==> config.mk <==
export PLATFORM = ihp-sg13g2
export DESIGN_NAME = ste_bin2bcd_seq
export DESIGN_NICKNAME = d
export VERILOG_FILES = /design/src/rtl/ste_bin2bcd_seq.sv
export SDC_FILE = /design/constraint.sdc
export NUM_CORES = 1
export LEC_CHECK = 0
export BUFFER_PORTS_ARGS = -buffer_cell sg13g2_buf_2
export CORE_MARGIN = 20
export CORE_UTILIZATION = 53
export CTS_CLUSTER_DIAMETER = 200
export CTS_CLUSTER_SIZE = 8
export DETAILED_ROUTE_END_ITERATION = 6
export HOLD_SLACK_MARGIN = 0.05
export PLACE_DENSITY_LB_ADDON = 0.3
export SKIP_LAST_GASP = 1
export SYNTH_ARGS = -nofsm -noshare
export SYNTH_HDL_FRONTEND = slang
export SYNTH_SLANG_ARGS = --single-unit
==> constraint.sdc <==
create_clock -name clk -period 1.15 [get_ports clk]
set_input_delay 0.0575 -clock clk [delete_from_list [all_inputs] [get_ports clk]]
set_output_delay 0.0575 -clock clk [all_outputs]
set_load 0.01 [all_outputs]
==> src/rtl/ste_bin2bcd_seq.sv <==
// Purpose : sequential double-dabble binary-to-BCD converter, one shift step per clock.
// Latency : din_valid_i at edge N -> bcd_o/overflow_o updated and bcd_valid_o=1 after edge N+DATA_W.
// Backpr. : none; updates arriving mid-conversion go to a one-entry pending slot (latest wins).
//
// Ports:
//   clk, rst_n    clock; synchronous active-low reset
//   din_i         unsigned value, sampled only when din_valid_i=1
//   din_valid_i   1-cycle input strobe
//   clr_i         synchronous clear: abort conversion, drop pending, zero outputs
//   bcd_o         packed BCD, digit k at [4k+3:4k], k=0 units; held between pulses
//   bcd_valid_o   1-cycle pulse when bcd_o/overflow_o update
//   busy_o        high while a conversion is shifting
//   overflow_o    last published value exceeded 10^DIGITS-1 (bcd_o is value mod 10^DIGITS)
module ste_bin2bcd_seq #(
    parameter int DATA_W = 16,
    parameter int DIGITS = 5
) (
    input  logic                  clk,
    input  logic                  rst_n,
    input  logic [DATA_W-1:0]     din_i,
    input  logic                  din_valid_i,
    input  logic                  clr_i,
    output logic [4*DIGITS-1:0]   bcd_o,
    output logic                  bcd_valid_o,
    output logic                  busy_o,
    output logic                  overflow_o
);

    localparam int              CNT_W    = (DATA_W > 1) ? $clog2(DATA_W) : 1;
    localparam logic [CNT_W-1:0] CNT_LAST = CNT_W'(DATA_W - 1);

    typedef enum logic {
        ST_IDLE  = 1'b0,
        ST_SHIFT = 1'b1
    } state_t;

    state_t                state_q,     state_d;
    logic [DATA_W-1:0]     shift_q,     shift_d;
    logic [4*DIGITS-1:0]   acc_q,       acc_d;
    logic [CNT_W-1:0]      cnt_q,       cnt_d;
    logic                  ovf_q,       ovf_d;
    logic                  pend_vld_q,  pend_vld_d;
    logic [DATA_W-1:0]     pend_dat_q,  pend_dat_d;
    logic [4*DIGITS-1:0]   bcd_q,       bcd_d;
    logic                  bcd_vld_q,   bcd_vld_d;
    logic                  overflow_q,  overflow_d;

    // One double-dabble step on the current accumulator/shift register.
    logic [4*DIGITS-1:0]   acc_adj;
    logic [4*DIGITS-1:0]   acc_step;
    logic [DATA_W-1:0]     shift_step;
    logic                  carry_out;

    always_comb begin
        acc_adj = acc_q;
        for (int k = 0; k < DIGITS; k++) begin
            if (acc_q[4*k +: 4] >= 4'd5) begin
                acc_adj[4*k +: 4] = acc_q[4*k +: 4] + 4'd3;
            end
        end
        // carry_out is the bit leaving the top digit; nonzero means value >= 10^DIGITS.
        {carry_out, acc_step, shift_step} = {acc_adj, shift_q, 1'b0};
    end

    logic              load_en;
    logic [DATA_W-1:0] load_val;

    always_comb begin
        state_d    = state_q;
        shift_d    = shift_q;
        acc_d      = acc_q;
        cnt_d      = cnt_q;
        ovf_d      = ovf_q;
        pend_vld_d = pend_vld_q;
        pend_dat_d = pend_dat_q;
        bcd_d      = bcd_q;
        bcd_vld_d  = 1'b0;
        overflow_d = overflow_q;
        load_en    = 1'b0;
        load_val   = din_i;

        case (state_q)
            ST_IDLE: begin
                if (din_valid_i) begin
                    load_en = 1'b1;
                end
            end
            ST_SHIFT: begin
                shift_d = shift_step;
                acc_d   = acc_step;
                ovf_d   = ovf_q | carry_out;
                cnt_d   = cnt_q + 1'b1;
                if (cnt_q == CNT_LAST) begin
                    bcd_d      = acc_step;
                    overflow_d = ovf_q | carry_out;
                    bcd_vld_d  = 1'b1;
                    if (din_valid_i) begin
                        // A fresh sample is newer than anything pending, so the
                        // pending value is dropped rather than published out of order.
                        load_en    = 1'b1;
                        pend_vld_d = 1'b0;
                    end else if (pend_vld_q) begin
                        load_en    = 1'b1;
                        load_val   = pend_dat_q;
                        pend_vld_d = 1'b0;
                    end else begin
                        state_d = ST_IDLE;
                    end
                end else if (din_valid_i) begin
                    pend_vld_d = 1'b1;
                    pend_dat_d = din_i;
                end
            end
            default: state_d = ST_IDLE;
        endcase

        if (load_en) begin
            state_d = ST_SHIFT;
            shift_d = load_val;
            acc_d   = '0;
            cnt_d   = '0;
            ovf_d   = 1'b0;
        end

        if (clr_i) begin
            state_d    = ST_IDLE;
            pend_vld_d = 1'b0;
            bcd_d      = '0;
            overflow_d = 1'b0;
            bcd_vld_d  = 1'b0;
        end
    end

    always_ff @(posedge clk) begin
        if (!rst_n) begin
            state_q    <= ST_IDLE;
            shift_q    <= '0;
            acc_q      <= '0;
            cnt_q      <= '0;
            ovf_q      <= 1'b0;
            pend_vld_q <= 1'b0;
            pend_dat_q <= '0;
            bcd_q      <= '0;
            bcd_vld_q  <= 1'b0;
            overflow_q <= 1'b0;
        end else begin
            state_q    <= state_d;
            shift_q    <= shift_d;
            acc_q      <= acc_d;
            cnt_q      <= cnt_d;
            ovf_q      <= ovf_d;
            pend_vld_q <= pend_vld_d;
            pend_dat_q <= pend_dat_d;
            bcd_q      <= bcd_d;
            bcd_vld_q  <= bcd_vld_d;
            overflow_q <= overflow_d;
        end
    end

    assign bcd_o       = bcd_q;
    assign bcd_valid_o = bcd_vld_q;
    assign overflow_o  = overflow_q;
    assign busy_o      = (state_q == ST_SHIFT);

endmodule

==> reports/summary.txt, run 1 <==
Layout fillers = 640
critical path class = flip-flop to flip-flop
total congestion overflow = 0
startpoint types = flip-flop
Max-slew headroom = 0.906
Die Area = 25100 sq um
cell with the most instances after synthesis = dfrbpq_1
register area share after synthesis = 0.535
total power = 6.13 mW
latest clock arrival within the worst-skew pair = 0.34 ns
Clock Path Buffers = 2
RSZ-0062 raised after global routing = no
vias in the first global route = 3598
floorplan row count = 30
FF+latch area = 3970 sq um
fmax = 927 MHz
Syn Inst Count = 450
Chip Height = 158 microns
H-tree depth = 4
dpl hpwl = 10000 microns
Multi-input gate area = 3080 sq um
Fin Setup TNS = 0 ns
Core Area = 13400 sq um
synthesis-to-layout area growth = 26.5%
Remaining DRCs = 0
leak pwr = 305 nW
CTS clk-pin slew, worst paths = 0.04 ns
fin nets = 655
ys flop type = dfrbpq_1
post-synth top area cell = dfrbpq_1
diodes inserted = 0
Final min period = 1.08 ns
die span in x = 158 microns
Starting Density = 0.554
Clk Tree Root Cell = buf_4
share of cells above drive strength 1 = 0.125
TritonCTS clock tree = done
# IOs = 43
Data arrival, critical path = 1.29 ns
max-fanout violation count = 1
first-pass GRT wire length = 21700 microns
vias per cell = 5.51
Pre-antenna DRT Iters = 4
slowest CP cell = and4_2
Synth cell types = 29
Final Max Tran Viols = 0
number of I/O port buffers = 42
CTS sink count = 81
initial antenna violation count = 0
Avg WL per Cell = 20.6 microns
Min-Delay Path Class = flip-flop to flip-flop
top post-synthesis cells by area = dfrbpq_1 (54%), nor2_1 (7.2%), a21oi_1 (7.1%)
GPL Wtd Cong = 0.498
Post-Route Skew = 0.00357 ns
Post-Syn Area = 7420 sq um
final cell count without fillers = 648
top cells by count, synth = dfrbpq_1 (81), nor2_1 (74), a21oi_1 (58)
CP max FO = 8
worst path buffer plus inverter count = 1
drt first-iter violations = 158
crit share post-route = 0.939
synthesized flop and latch total = 81
YS warnings = 1
failing checks = max-fanout violations
Req. time, crit path = 1.36 ns
cell family with most CP delay = simple AND/OR/NAND/NOR gates
global-route usage over all layers = 0.0759
VDD IR max = 12.7 mV
DP Cell Count = 593
status = complete, but fails checks
syn avg cell area = 16.5 sq um
post-synth top area share = 0.535
Taps Inserted = 0
vias = 3571
power density relative to cell area = 653 nW/um^2
Worst Max-Slew Pin Slew = 0.235 ns
largest net degree at the start of global routing = 17
cts bufs inserted = 17
crit path cell chain = and4_2 > and4_1 > buf_4 > a22oi_1 > a21oi_1
Final setup viols = 0
drt total wl = 13400 microns
slowest stage delay, CP = 0.24 ns
max cap viols = 0
final hold violation count = 0
CP Capture Type = flip-flop
Antenna Nets Post-Route = 0
[metrics by stage]
stage	setup slack (ns)	hold WS (ns)	area, sq um	utilization
6_report	0.0707	0.294	9380	0.701
5_1_grt	0.00761	0.311	9380	0.701
4_1_cts	0.00331	0.295	9350	0.698
3_5_place_dp	-0.00575	0.285	8530	0.637
3_3_place_gp	0.0479	0.276	8530	0.637
2_1_floorplan	0.0351	0.178	8000	-
[layout make-up]
| type | instances | share of cell area |
|---|---|---|
| sequential | 81 | 0.423 |
| multi-input combinational | 325 | 0.328 |
| timing repair buffer | 118 | 0.129 |
| tie | 81 | 0.0627 |
| clock buffer | 17 | 0.0418 |
| clock inverter | 15 | 0.00870 |
| inverter | 11 | 0.00658 |
[placed cells by master, fill, tap and decap left out, types with 17 or more instances in the layout]
| cell | n |
|---|---|
| o21ai_1 | 54 |
| tiehi | 81 |
| nor2_1 | 74 |
| dlygate4sd3_1 | 21 |
| and2_1 | 22 |
| buf_2 | 53 |
| buf_1 | 37 |
| a22oi_1 | 23 |
| a21oi_1 | 58 |
| inv_1 | 25 |
| mux2_1 | 17 |
| dfrbpq_1 | 81 |
| buf_8 | 18 |
| nor3_1 | 23 |
[state kept, by name, summed over array words and instances (netlist names)]
signal,flops
shift_q,16
ovf_q,1
busy_o,1
pend_dat_q,16
pend_vld_q,1
bcd_o,20
cnt_q,4
acc_q,20
overflow_o,1
bcd_valid_o,1
[report_power, final]
part	internal [mW]	switching (mW)	total, mW
clock	1.09	0.756	1.84
sequential	3.90	0.0340	3.93
combinational	0.161	0.193	0.354
total	5.15	0.984	6.13
[worst register-to-register path: cells and delay by family, from the launching register on]
kind	cells	stage delay, ns
simple gates	2	0.44
compound gates	2	0.17
buf+inv	1	0.13
flops	1	0.22
[cell families after synthesis]
family | count (synthesis) | share of synthesized area
muxes | 17 | 0.0416
other | 1 | 0.000979
and+or+nand+nor | 162 | 0.181
AOI/OAI and AO/OA | 137 | 0.174
DFF | 81 | 0.535
buffers and inverters | 43 | 0.0492
xor gates and xnor gates | 9 | 0.0176
[worst paths after layout]
path                                             from                       end  slack, ns  cells after the start
worst max-delay path            cnt_q[3]$_SDFFE_PP0P_  shift_q[12]$_SDFFE_PN0P_       0.07                      5
worst min-delay path               ovf_q$_SDFFE_PP0P_        ovf_q$_SDFFE_PP0P_       0.29                      2
worst min register to register     ovf_q$_SDFFE_PP0P_        ovf_q$_SDFFE_PP0P_       0.29                      2
worst max register to register  cnt_q[3]$_SDFFE_PP0P_  shift_q[12]$_SDFFE_PN0P_       0.07                      5
[repair_timing]
item,4_1_cts,5_1_grt
hold buffers,21,0
endpoints found under the setup margin,8,31
setup buffers,1,1
pin swaps,1,3
endpoints found under the hold margin,37,0
resized for setup,1,7
[routing by layer]
layer   global-route usage  wire (microns)  up-vias  share of wire
Metal3               0.110            5480       88           0.41
Metal2               0.205            7440     1566           0.56
Metal1                   -               -     1917              -
Metal5                   0               0        -              0
Metal4            0.000185             448        0          0.034
Power figures use the tool's default switching activity.
==> run 2: changes to the inputs <==
--- a/config.mk
+++ b/config.mk
@@ -9,5 +9,5 @@
 export CORE_MARGIN = 20
 export CORE_UTILIZATION = 53
-export CTS_CLUSTER_DIAMETER = 200
+export CTS_CLUSTER_DIAMETER = 50
 export CTS_CLUSTER_SIZE = 8
 export DETAILED_ROUTE_END_ITERATION = 6
==> constraint.sdc (replaced) <==
create_clock -name clk -period 1.15 [get_ports clk]
set_input_delay 0.115 -clock clk [delete_from_list [all_inputs] [get_ports clk]]
set_output_delay 0.115 -clock clk [all_outputs]
set_load 0.01 [all_outputs]
==> run 2 against run 1 <==
- the run still ends with max-fanout violations unresolved
- final cell count is 1.2% lower
- worst hold slack worse by 0.23 ns
- sequential power hardly changed
- largest cell class unchanged
- routed wire length is 1.4% higher
- count of clock-buffer cells in the layout stayed put
- global-route usage hardly changed
- cell area is 0.58% lower
- fmax is 1.9% lower
- critical path depth is 3 higher
- power is 0.16% lower
- first-iteration DRC count is 31% higher
- sequential share of layout area is 0.27 points higher
==> reports/summary.txt, run 2 (synthesis results as in run 1) <==
status = complete, but fails checks
failing checks = max-fanout violations
Min Hold Slack = 0.0621 ns
first-pass GRT wire length = 21900 microns
drt first-iter violations = 207
cts bufs inserted = 17
fin area = 9330 sq um
H-tree depth = 4
dpl hpwl = 10200 microns
commonest non-fill, non-tap cell in the layout = tiehi
fin nets = 647
Chip Height = 158 microns
pre-CTS WS = 0.0496 ns
CP Capture Type = flip-flop
drt total wl = 13600 microns
Post-Route Skew = 0.00515 ns
Pre-antenna DRT Iters = 4
leak pwr = 311 nW
Taps Inserted = 0
WL Metal2 = 7490 microns
largest net degree at the start of global routing = 17
WL Metal3 = 5550 microns
floorplan row count = 30
cells on worst reg2reg path = 5
Max-slew headroom = 0.900
diodes inserted = 0
final cell count without fillers = 640
Final min period = 1.10 ns
DP Cell Count = 588
total congestion overflow = 0
Core Area = 13400 sq um
worst hold path depth = 4
Remaining DRCs = 0
initial antenna violation count = 0
Starting Density = 0.554
# IOs = 43
power density relative to cell area = 656 nW/um^2
crit share post-route = 0.957
Avg WL per Cell = 21.2 microns
total power = 6.12 mW
Min-Delay Path Class = input port to flip-flop
Metal4 wire length = 511 microns
Final setup viols = 0
latest clock arrival within the worst-skew pair = 0.33 ns
Data arrival, critical path = 1.31 ns
number of I/O port buffers = 42
VDD IR max = 10.2 mV
fmax = 909 MHz
synthesis-to-layout area growth = 25.8%
CTS sink count = 81
share of cells above drive strength 1 = 0.130
startpoint types = input port
TritonCTS clock tree = done
vias = 3591
vias per cell = 5.61
CP max FO = 8
Cell Area, Placed = 8500 sq um
Clock Path Buffers = 2
max-fanout violation count = 1
die span in x = 158 microns
Final WS setup = 0.0494 ns
vias in the first global route = 3602
CTS clk-pin slew, worst paths = 0.04 ns
global-route usage over all layers = 0.0757
Die Area = 25100 sq um
most frequent cells in the layout = tiehi (81), dfrbpq_1 (80), nor2_1 (74)
GPL Wtd Cong = 0.498
critical path class = input port to flip-flop
Antenna Nets Post-Route = 0
Clk Tree Root Cell = buf_4
max cap viols = 0
Req. time, crit path = 1.36 ns
Final Max Tran Viols = 0
final hold violation count = 0
Worst Max-Slew Pin Slew = 0.251 ns
==> run 2: cell types whose count changed in the layout (fill, tap and decap cells not counted) <==
| cell | before | now |
|---|---|---|
| dfrbpq_1 | 81 | 80 |
| dfrbpq_2 | 0 | 1 |
| buf_2 | 53 | 54 |
| buf_1 | 37 | 31 |
| buf_8 | 18 | 21 |
| dlygate4sd3_1 | 21 | 18 |
| buf_4 | 6 | 3 |
==> run 2: per-layer routing <==
metal / GRT usage / share of wire
Metal4: 0.000740 / 0.038
Metal2: 0.204 / 0.55
Metal5: 0 / 0
Metal3: 0.109 / 0.41
==> run 2: final timing paths <==
check	start	end	slack (ns)
max	din_valid_i	shift_q[6]$_SDFFE_PN0P_	0.05
min	clr_i	bcd_o[11]$_SDFFE_PP0P_	0.06
max reg2reg	cnt_q[2]$_SDFFE_PP0P_	shift_q[10]$_SDFFE_PN0P_	0.08
min reg2reg	ovf_q$_SDFFE_PP0P_	ovf_q$_SDFFE_PP0P_	0.29
==> run 2: stage by stage <==
stage | setup TNS (ns) | utilization
final | 0 | 0.696
after global routing | -0.0317 | 0.696
after CTS | 0 | 0.692
after detailed placement | 0 | 0.635
after global placement | 0 | 0.635
after floorplan | 0 | -
==> run 2: area by class of cell <==
type                    instances  area [sq um]
flip-flops and latches         81          3970
inverters                      11          61.7
clock buffers                  17           392
fillers                       618          4060
tie cells                      81           588
clock inverters                15          81.6
multi-input cells             325          3080
repair buffers                110          1160
==> run 2: what timing repair did <==
item,4_1_cts,5_1_grt
endpoints found under the setup margin,0,66
hold buffers,18,0
hold endpoints to repair,29,0
gates resized for setup,0,12
setup buffers,0,2
==> run 2: critical path, stage by stage <==
cell           delay, ns
dlygate4sd3_1       0.37
buf_2               0.12
inv_1               0.07
buf_2               0.12
nand2_1             0.17
buf_1               0.18
o21ai_1             0.13
a21oi_1             0.05
==> run 2: power breakdown <==
group / internal (mW) / switching [mW]
registers: 3.90 / 0.0349
clock network: 1.09 / 0.764
logic: 0.147 / 0.190
==> run 3: changes to the inputs <==
ABC_CLOCK_PERIOD_IN_PS = 900   (was unset)
clock period = 0.9 ns   (was 1.15 ns; I/O delays follow)
==> run 3 against run 2 <==
- critical path type is now flip-flop to flip-flop
- final cell count rose by 6.1%
- critical path depth fell by 1
- combinational power rose by 55%
- register-to-register slack got worse by 0.22 ns
- the flow finishes with violations (max-fanout violations, negative setup slack)
- via count rose by 6.0%
- count of clock-buffer cells in the layout did not move
- largest cell class unchanged
- global-route usage rose by 0.44 points
- die area did not move
==> reports/summary.txt, run 3 (synthesis results as in run 1) <==
status = complete, but fails checks
failing checks = max-fanout violations, negative setup slack
critical path class = flip-flop to flip-flop
sequential power share = 0.633
die span in x = 158 microns
dpl hpwl = 10200 microns
Chip Height = 158 microns
max cap viols = 0
fmax = 959 MHz
Remaining DRCs = 0
latest clock arrival within the worst-skew pair = 0.34 ns
power density relative to cell area = 778 nW/um^2
vias = 3807
P_sw = 1.32 mW
most frequent cells in the layout = tiehi (81), dfrbpq_1 (76), nor2_1 (60)
clock power share = 0.301
CTS sink count = 81
cell family with most CP delay = buffers and inverters
final hold violation count = 0
CTS clk-pin slew, worst paths = 0.04 ns
Taps Inserted = 0
Max-slew headroom = 0.883
most used cell along the critical path = buf_4
CP Depth = 7
sw frac = 0.166
slowest CP cell = dfrbpq_2
cells on worst reg2reg path = 7
Worst Max-Slew Pin Slew = 0.293 ns
GPL Wtd Cong = 0.497
crit share post-route = 1.16
Clk Tree Root Cell = buf_4
Data arrival, critical path = 1.24 ns
share of cells above drive strength 1 = 0.216
Req. time, crit path = 1.10 ns
diodes inserted = 0
CP Capture Type = flip-flop
floorplan row count = 30
final core occ = 0.762
startpoint types = flip-flop
H-tree depth = 4
Final WS setup = -0.142 ns
global-route usage over all layers = 0.0801
first-pass GRT wire length = 23100 microns
slowest stage delay, CP = 0.19 ns
leak pwr = 280 nW
Final setup viols = 80
Starting Density = 0.554
vias per cell = 5.61
number of I/O port buffers = 42
Antenna Nets Post-Route = 0
Die Area = 25100 sq um
Avg WL per Cell = 21.3 microns
CP max FO = 5
Min-Delay Path Class = input port to flip-flop
Min Hold Slack = 0.122 ns
VDD IR max = 13.2 mV
Clock Path Buffers = 2
worst hold path depth = 6
reg2reg setup slack = -0.14 ns
Final min period = 1.04 ns
Pint = 6.62 mW
commonest non-fill, non-tap cell in the layout = tiehi
total power = 7.94 mW
initial antenna violation count = 0
fin nets = 686
Post-Route Skew = 0.00948 ns
# IOs = 43
part of the power in combinational logic = 0.066
worst path buffer plus inverter count = 3
drt total wl = 14500 microns
synthesis-to-layout area growth = 37.6%
Layout fillers = 542
Core Area = 13400 sq um
Final Max Tran Viols = 0
RSZ-0062 raised after global routing = yes
cts bufs inserted = 17
TritonCTS clock tree = done
Pre-antenna DRT Iters = 4
crit path cell chain = nand4_1 > buf_4 > o21ai_1 > buf_4 > buf_8 > a22oi_1 > a21oi_1
drt first-iter violations = 198
vias in the first global route = 3836
total congestion overflow = 0
max-fanout violation count = 1
largest net degree at the start of global routing = 17
-- run 3: changes by cell type in the layout (fill, tap and decap cells not counted), sizes merged --
cell,delta
buf,+39
-- run 3: per-layer routing --
layer   GRT usage  wire, microns
Metal2      0.214           8050
Metal4   0.000740            534
Metal5          0              0
Metal3      0.117           5870
-- run 3: final cells by class --
type | instances | area, sq um | share of cell area
clock buffer | 17 | 392 | 0.0384
clock inverter | 15 | 81.6 | 0.00800
inverter | 11 | 61.7 | 0.00605
multi-input combinational | 325 | 3250 | 0.319
sequential | 81 | 3980 | 0.390
tie | 81 | 588 | 0.0576
timing repair buffer | 149 | 1850 | 0.181
-- run 3: path summary, 6_finish.rpt --
path | from | endpoint
min reg2reg | ovf_q$_SDFFE_PP0P_ | ovf_q$_SDFFE_PP0P_
max | cnt_q[2]$_SDFFE_PP0P_ | shift_q[12]$_SDFFE_PN0P_
max reg2reg | cnt_q[2]$_SDFFE_PP0P_ | shift_q[12]$_SDFFE_PN0P_
min | din_valid_i | shift_q[0]$_SDFFE_PN0P_
-- run 3: tightest hold or removal path, delay by kind of cell --
kind | cells | cell delay, ns
AO/OA/AOI/OAI | 2 | 0.09
buffers and inverters | 2 | 0.15
AND/OR/NAND/NOR | 2 | 0.08
-- run 3: power by group through the flow --
stage	Combinational, mW	Clock, mW	Sequential (mW)
finish	0.524	2.39	5.03
global route	0.573	2.55	5.03
CTS	0.506	2.41	5.03
detailed placement	0.427	0	5.08
global placement	0.413	0	5.07
floorplan	0.273	0	5.06
-- run 3: what timing repair did --
item                                   CTS  global route
setup buffers                           13             2
endpoints found under the hold margin   37             0
pin swaps                               44            11
setup endpoints to repair               81            81
hold buffers                            18             0
resized for setup                       59            12
-- run 3: stage by stage --
step	setup WS, ns	instances	instance area, sq um	TNS (ns)
floorplan	-0.197	530	8070	-5.37
global placement	-0.117	615	8850	-6.30
detailed placement	-0.194	615	8850	-8.30
CTS	-0.135	678	10200	-6.72
global route	-0.215	679	10200	-11.09
finish	-0.142	679	10200	-6.93
